## src/rtl/cdb_arbiter.sv

```systemverilog
// cdb_arbiter: schedules result broadcasts from NREQ producers (0 = ALU,
// 1 = load buffer, 2 = address unit) onto the common data bus. Each producer
// feeds a DEPTH-entry circular FIFO; one head entry per cycle is granted and
// broadcast as a registered {tag, result} pair. A ROB flush empties all FIFOs.
// Optional feature: define CDB_ROUND_ROBIN_EN for round-robin arbitration;
// otherwise fixed priority, lowest index wins.
module cdb_arbiter #(
  parameter int NREQ   = 3,
  parameter int ROB_W  = 4,
  parameter int DATA_W = 32,
  parameter int DEPTH  = 2
) (
  input  logic                   clk_in,
  input  logic                   rst_in,
  input  logic                   rdy_in,
  input  logic                   rob_flush_in,
  input  logic [NREQ-1:0]        req_valid_in,
  output logic [NREQ-1:0]        req_ready_out,
  input  logic [NREQ*ROB_W-1:0]  req_tag_in,
  input  logic [NREQ*DATA_W-1:0] req_data_in,
  output logic [ROB_W-1:0]       cdb_b_out,
  output logic [DATA_W-1:0]      cdb_result_out,
  output logic [1:0]             cdb_src_out
);

  localparam int PW = $clog2(DEPTH);
  localparam int CW = PW + 1;

  logic [ROB_W-1:0]  tag_mem_q  [NREQ][DEPTH];
  logic [DATA_W-1:0] data_mem_q [NREQ][DEPTH];

  logic [CW-1:0] rd_ptr_q [NREQ];
  logic [CW-1:0] rd_ptr_d [NREQ];
  logic [CW-1:0] wr_ptr_q [NREQ];
  logic [CW-1:0] wr_ptr_d [NREQ];
  logic [CW-1:0] count_q  [NREQ];
  logic [CW-1:0] count_d  [NREQ];

  logic [ROB_W-1:0]  cdb_b_q, cdb_b_d;
  logic [DATA_W-1:0] cdb_result_q, cdb_result_d;
  logic [1:0]        cdb_src_q, cdb_src_d;

  logic [NREQ-1:0] push, pop;
  logic            gnt_valid;
  logic [1:0]      gnt_idx;
  logic            active;

`ifdef CDB_ROUND_ROBIN_EN
  logic [1:0] rr_q, rr_d;
`endif

  function automatic logic [CW-1:0] ptr_inc(input logic [CW-1:0] p);
    return (p == CW'(DEPTH - 1)) ? '0 : p + 1'b1;
  endfunction

  assign active = rdy_in && !rob_flush_in;

  // Ready depends only on occupancy, never on the request valid.
  always_comb begin
    req_ready_out = '0;
    for (int unsigned i = 0; i < NREQ; i++)
      req_ready_out[i] = (count_q[i] != CW'(DEPTH));
  end

  // Pick one non-empty FIFO from the occupancy held before the edge.
  always_comb begin
    logic [1:0] idx;
    idx       = '0;
    gnt_valid = 1'b0;
    gnt_idx   = '0;
`ifdef CDB_ROUND_ROBIN_EN
    for (int unsigned k = 0; k < NREQ; k++) begin
      idx = 2'((32'(rr_q) + k) % NREQ);
      if (!gnt_valid && count_q[idx] != '0) begin
        gnt_valid = 1'b1;
        gnt_idx   = idx;
      end
    end
`else
    for (int unsigned k = 0; k < NREQ; k++) begin
      if (!gnt_valid && count_q[k] != '0) begin
        gnt_valid = 1'b1;
        gnt_idx   = 2'(k);
      end
    end
`endif
  end

  // Handshake qualification: tag-0 requests complete the handshake but are dropped.
  always_comb begin
    push = '0;
    pop  = '0;
    for (int unsigned i = 0; i < NREQ; i++) begin
      push[i] = active && req_valid_in[i] && req_ready_out[i] &&
                (req_tag_in[i*ROB_W +: ROB_W] != '0);
      pop[i]  = active && gnt_valid && (gnt_idx == 2'(i));
    end
  end

  // FIFO pointer/count next state; flush clears everything and overrides push/pop.
  always_comb begin
    for (int unsigned i = 0; i < NREQ; i++) begin
      rd_ptr_d[i] = rd_ptr_q[i];
      wr_ptr_d[i] = wr_ptr_q[i];
      count_d[i]  = count_q[i];
      if (rdy_in && rob_flush_in) begin
        rd_ptr_d[i] = '0;
        wr_ptr_d[i] = '0;
        count_d[i]  = '0;
      end else begin
        if (push[i]) wr_ptr_d[i] = ptr_inc(wr_ptr_q[i]);
        if (pop[i])  rd_ptr_d[i] = ptr_inc(rd_ptr_q[i]);
        count_d[i] = count_q[i] + CW'(push[i]) - CW'(pop[i]);
      end
    end
  end

  // Bus next state: tag clears when idle, result/source hold; all hold when rdy_in is low.
  always_comb begin
    cdb_b_d      = cdb_b_q;
    cdb_result_d = cdb_result_q;
    cdb_src_d    = cdb_src_q;
    if (rdy_in) begin
      cdb_b_d = '0;
      if (!rob_flush_in && gnt_valid) begin
        cdb_b_d      = tag_mem_q[gnt_idx][rd_ptr_q[gnt_idx][PW-1:0]];
        cdb_result_d = data_mem_q[gnt_idx][rd_ptr_q[gnt_idx][PW-1:0]];
        cdb_src_d    = gnt_idx;
      end
    end
  end

`ifdef CDB_ROUND_ROBIN_EN
  // Round-robin pointer: one past the last grant, cleared on flush.
  always_comb begin
    rr_d = rr_q;
    if (rdy_in) begin
      if (rob_flush_in)
        rr_d = '0;
      else if (gnt_valid)
        rr_d = (gnt_idx == 2'(NREQ - 1)) ? '0 : gnt_idx + 2'd1;
    end
  end

  // Round-robin pointer register.
  always_ff @(posedge clk_in or negedge rst_in) begin
    if (!rst_in) rr_q <= '0;
    else         rr_q <= rr_d;
  end
`endif

  // Control and bus registers.
  always_ff @(posedge clk_in or negedge rst_in) begin
    if (!rst_in) begin
      for (int unsigned i = 0; i < NREQ; i++) begin
        rd_ptr_q[i] <= '0;
        wr_ptr_q[i] <= '0;
        count_q[i]  <= '0;
      end
      cdb_b_q      <= '0;
      cdb_result_q <= '0;
      cdb_src_q    <= '0;
    end else begin
      for (int unsigned i = 0; i < NREQ; i++) begin
        rd_ptr_q[i] <= rd_ptr_d[i];
        wr_ptr_q[i] <= wr_ptr_d[i];
        count_q[i]  <= count_d[i];
      end
      cdb_b_q      <= cdb_b_d;
      cdb_result_q <= cdb_result_d;
      cdb_src_q    <= cdb_src_d;
    end
  end

  // FIFO storage writes; contents need no reset since occupancy gates every read.
  always_ff @(posedge clk_in) begin
    for (int unsigned i = 0; i < NREQ; i++) begin
      if (push[i]) begin
        tag_mem_q[i][wr_ptr_q[i][PW-1:0]]  <= req_tag_in[i*ROB_W +: ROB_W];
        data_mem_q[i][wr_ptr_q[i][PW-1:0]] <= req_data_in[i*DATA_W +: DATA_W];
      end
    end
  end

  assign cdb_b_out      = cdb_b_q;
  assign cdb_result_out = cdb_result_q;
  assign cdb_src_out    = cdb_src_q;

endmodule
```

## config.mk

```make
export PLATFORM = ihp-sg13g2
export DESIGN_NAME = cdb_arbiter
export DESIGN_NICKNAME = d
export VERILOG_FILES = /design/src/rtl/cdb_arbiter.sv
export SDC_FILE = /design/constraint.sdc
export NUM_CORES = 1
export LEC_CHECK = 0
export BUFFER_PORTS_ARGS = -buffer_cell sg13g2_buf_2
export CAP_MARGIN = 20
export CORE_ASPECT_RATIO = 0.75
export CORE_MARGIN = 20
export CORE_UTILIZATION = 55
export DETAILED_ROUTE_END_ITERATION = 8
export HOLD_SLACK_MARGIN = 0.02
export PLACE_DENSITY = 0.75
export SETUP_SLACK_MARGIN = 0.5
export SLEW_MARGIN = 20
export SYNTH_ARGS = -nofsm -noshare
export SYNTH_HDL_FRONTEND = slang
export SYNTH_SLANG_ARGS = --single-unit
```

## constraint.sdc

```tcl
create_clock -name clk_in -period 3.12 [get_ports clk_in]
set_input_delay 0.156 -clock clk_in [delete_from_list [all_inputs] [get_ports clk_in]]
set_output_delay 0.156 -clock clk_in [all_outputs]
set_load 0.05 [all_outputs]
```

### Word level (Yosys, flattened, before mapping)

Memory sizes are Yosys's and may differ from the RTL's.
Index checks and enable logic that the tools add are counted.

* $lt $le $gt $ge: 8
* add/sub/neg operators: 12
* reduce and logical (&&, ||, !) cells: 38
* bitwise gates (word level): 5
* equality and inequality tests: 11
* mux-type cells: 57

Operator list (count)
* 32-bit two-way mux: 6
* 64-bit two-way mux: 3
* 32-bit demux with 1-bit select: 3
* 2-bit two-way mux: 22
* 4-bit two-way mux: 7
* 8-bit two-way mux: 3
* 1-bit logical AND: 21
* 2-bit nonzero test: 9
* 2-bit by 1-bit == test with 1-bit output, second input constant: 7
* 2-bit by 1-bit adder with 2-bit output, second input constant: 6
* 4-bit demux with 1-bit select: 3
* 4-bit nonzero test: 3
* 1-bit two-way mux: 9
* 2-bit >= comparator, second input constant: 4
* 1-bit NOT with 2-bit output: 4
* 2-bit by 1-bit adder with 2-bit output: 3
* 2-bit by 1-bit < comparator with 1-bit output, second input constant: 3
* 2-bit inequality test, second input constant: 3
* 2-bit by 1-bit subtractor with 2-bit output: 3
* 2-bit binary-select mux with 2-bit select: 1
* 3-bit >= comparator, second input constant: 1
* 1-bit logical NOT: 3
* 2-bit NOT with 3-bit output: 1
* 2-bit == test, second input constant: 1
* 2 further kinds: 2

* register bits: 56
* output and inout bits: 41
* word-level logic and storage cells: 145
* input port bits: 115
* memory bits (writable): 216
* memories: 2

Memories
* data_mem_q: words 3, bits a word 64, read ports 1, clocked after memory_dff 0, write ports 3, line 30 `logic [DATA_W-1:0] data_mem_q [NREQ][DEPTH];`
* tag_mem_q: words 3, bits a word 8, read ports 1, clocked after memory_dff 0, write ports 3, line 29 `logic [ROB_W-1:0] tag_mem_q [NREQ][DEPTH];`

### Longest topological paths before layout

* depth in word-level cells: 17
* gate-level depth with buffers: 9

### Worst setup path after synthesis

OpenSTA, ideal clock, no wires.

* path kind: flip-flop to flip-flop
* start: reg count_q[4] (netlist name)
* end: mem data_mem_q[0][32] (netlist name)
* period minus slack after synthesis: 1.272 ns
* arrival: 1.151 ns
* stages on the path, launching flop included: 7
* path buffers: 2
* setup slack: 1.848 ns
* setup time: 0.122 ns
* cells stage by stage: dfrbpq_1 -> nand2b_1 -> nand3b_1 -> nor3_1 -> buf_2 -> buf_8 -> mux2_1

RTL lines
* from (decl): line 36 `logic [CW-1:0] count_q [NREQ];`
* from (signal, indexed assignment): line 167 `count_q[i] <= count_d[i];`
* to (decl): line 30

==> flow_metrics.env <==
export IMPL_endpoint_kind="flop"
export IMPL_viasPerCell=5.74
export IMPL_synth_cell_type_count=35
export IMPL_fin_cells=1469
export IMPL_dp_hpwl_um=34700
export IMPL_yosys_warnings=3
export IMPL_syn_cell_area_um2=23300
export IMPL_grt_overflow_total=0
export IMPL_maxCapViolCount=0
export IMPL_fin_crit_ns=1.77
export IMPL_synth_seq_cells=266
export IMPL_tightest_slew_ns=0.721
export IMPL_nFillCells=1802
export IMPL_final_area_um2=27900
export IMPL_drive_gt1_share_pct=16.3
export IMPL_setup_tns_ns=0
export IMPL_avgRoutedWirePerCell_um=29.8
export IMPL_grt_max_degree=9
export IMPL_hp_start="req_data_in[50]"
export IMPL_synth_top_cell_area_share_pct=56.0
export IMPL_slew_violations=0
export IMPL_reg2reg_from="count_q[4]"
export IMPL_ys_top_cells_by_area="dfrbpq_1 56%, mux2_1 22%, a22oi_1 3.2%"
export IMPL_power_switching_uw=2940
export IMPL_fmax_mhz=565
export IMPL_clockPowerShare_pct=24.6
export IMPL_cts_root_buf="buf_8"
export IMPL_n_antenna_cell=0
export IMPL_place_area_um2=25700
export IMPL_drv_fanout=0
export IMPL_coreArea_um2=41200
export IMPL_gp_congestion=0.513
export IMPL_path_clk_slew_ns=0.03
export IMPL_nWellTaps=0
export IMPL_first_global_vias=9231
export IMPL_hold_end="data_mem_q[1][18]"
export IMPL_clock_skew_final_ns=0.00855
export IMPL_placed_cells=1409
export IMPL_antenna_found_initial=0
export IMPL_power_leakage_uw=1.05
export IMPL_final_hold_viol_count=0
export IMPL_whs_path_depth=2
export IMPL_mostFrequentLayoutCells="281 x mux2_1, 266 x dfrbpq_1, 216 x tiehi"
export IMPL_dr_total_vias=8429
export IMPL_wirelength_um=43800
export IMPL_num_nets_final=1579
export IMPL_cts_tree="done"
export IMPL_rsz0062_at_grt="false"
export IMPL_cts_sinks=266
export IMPL_relSlewSlack_pct=71.3
export IMPL_power_per_cell_area_nw_per_um2=459
export IMPL_die_y_um=218
export IMPL_pwr_share_seq_pct=53.8
export IMPL_synth_seq_area_share_pct=56.0
export IMPL_fin_crit_sh_pct=56.7
export IMPL_reg2reg_slack_ns=1.35
export IMPL_reg2reg_depth=6
export IMPL_critPathMaxFanout=8
export IMPL_final_common_cell="mux2_1"
export IMPL_comb_power_share_pct=21.6
export IMPL_grt_pass1_wl_um=65700
export IMPL_clockBufferDepth=3
export IMPL_port_buffers=155
export IMPL_clock_latency_ns=0.31
export IMPL_hp_class="input port to flop"
export IMPL_yosys_area_top_type="dfrbpq_1"
export IMPL_critPathKind="flop to flop"
export IMPL_drt_iter0_markers=313
export IMPL_start_util_pct=56.4
export IMPL_setup_viol=0
export IMPL_switching_share_pct=23.0
export IMPL_arrival_ns=1.96
export IMPL_ios=156
export IMPL_intPower_uw=9860
export IMPL_area_growth_syn_to_layout_pct=20.0
export IMPL_holdWs_ns=0.0487
export IMPL_grt_use_total_pct=9.39
export IMPL_ir_drop_v=0.00408
export IMPL_syn_area_per_cell_um2=23.0
export IMPL_cp_required_ns=3.31
export IMPL_die_area_um2=60500
export IMPL_dr_pass1_iters=4
export IMPL_drc=0
export IMPL_timing_rr_end="data_mem_q[0][24]"
export IMPL_cts_buffers=43
export IMPL_ctsHtreeMaxLevel=3
export IMPL_synthCells=1013
export IMPL_drtAntennaViolNets=0
export IMPL_num_rows=46
export IMPL_die_width_um=277
export IMPL_status="completed"
export IMPL_worstSetupStartpointType="flop"
-- metrics by stage --
| step | setup WS [ns] | utilization (%) | power (uW) |
|---|---|---|---|
| 2_1_floorplan | 1.85 | - | 8890 |
| 3_3_place_gp | 1.38 | 62.3 | 9610 |
| 3_5_place_dp | 1.30 | 62.3 | 9680 |
| 4_1_cts | 1.39 | 67.5 | 12800 |
| 5_1_grt | 1.22 | 67.7 | 13300 |
| 6_report | 1.35 | 67.7 | 12800 |
-- critical path, cell delays in order (launching register included) --
cell	delay (ns)
dfrbpq_1	0.22
nand2b_1	0.11
nand3b_1	0.14
nor3_1	0.46
buf_1	0.30
buf_2	0.22
mux2_1	0.19
-- timing repair --
item / CTS / global route
endpoints found under the hold margin: 6 / 4
gates resized for setup: 0 / 0
setup buffers: 0 / 0
hold buffers: 6 / 4
setup endpoints to repair: 0 / 0
-- flip-flops by register name, summed over array words and instances (netlist names) --
| register | flops |
|---|---|
| data_mem_q | 192 |
| cdb_result_out | 32 |
| tag_mem_q | 24 |
| count_q | 6 |
| cdb_b_out | 4 |
| rd_ptr_q | 3 |
| wr_ptr_q | 3 |
| cdb_src_out | 2 |
-- per-layer routing --
layer   share of wire, %  vias up  GRT usage (%)  routed length (um)
Metal1                 -     4501              -                   -
Metal2                49     3836           20.7               21300
Metal3                50       92           17.2               22000
Metal4               1.1        0        0.00712                 484
Metal5                 0        -              0                   0
-- cell usage after synthesis --
cell,count
nor4_1,3
dfrbpq_1,266
buf_8,27
and4_1,1
a221oi_1,3
xnor2_1,2
buf_4,9
a22oi_1,68
nor4_2,1
inv_1,40
or4_1,1
a21oi_2,14
or3_1,1
nor2b_1,5
nand2b_1,40
and2_1,4
nor3_1,9
nor2b_2,1
mux2_2,10
buf_1,29
nor2_2,2
mux2_1,281
a21o_1,3
a21oi_1,24
buf_2,12
tiehi,1
o21ai_1,48
or2_2,1
nand3_1,5
nor2_1,5
buf_16,6
nand3b_1,5
nand2_1,48
nand4_1,1
and3_1,37
-- worst max path at each step --
| stage | from | endpoint |
|---|---|---|
| after floorplan | count_q[4] | data_mem_q[0][32] |
| after global placement | req_tag_in[10] | data_mem_q[2][47] |
| after detailed placement | req_tag_in[9] | data_mem_q[2][38] |
| after CTS | count_q[4] | data_mem_q[0][24] |
| after global routing | count_q[2] | cdb_result_out[2] |
| final | count_q[4] | data_mem_q[0][24] |
-- cell type report --
class / count / area [um2] / share of cell area, %
tie: 216 / 1570 / 5.62
clock buffer: 50 / 2070 / 7.42
inverter: 40 / 218 / 0.780
multi-input combinational: 623 / 8650 / 31.0
sequential: 266 / 13000 / 46.7
timing repair buffer: 274 / 2370 / 8.50
-- power by group through the flow --
stage                     logic [uW]  clock network, uW  registers, uW
after floorplan                 1800                  0           7080
after global routing            3020               3280           6990
after CTS                       2790               3160           6890
after global placement          2720                  0           6890
final                           2770               3140           6890
after detailed placement        2760                  0           6920
-- logic make-up after synthesis --
logic type / Yosys count / synth area share, %
DFF: 266 / 56.0
AOI/OAI and AO/OA: 160 / 7.20
other: 1 / 0.0312
xor gates and xnor gates: 2 / 0.125
muxes: 291 / 22.8
and+or+nand+nor: 170 / 7.06
buffers and inverters: 123 / 6.78
No activity file was read; power rests on OpenSTA's default activity.
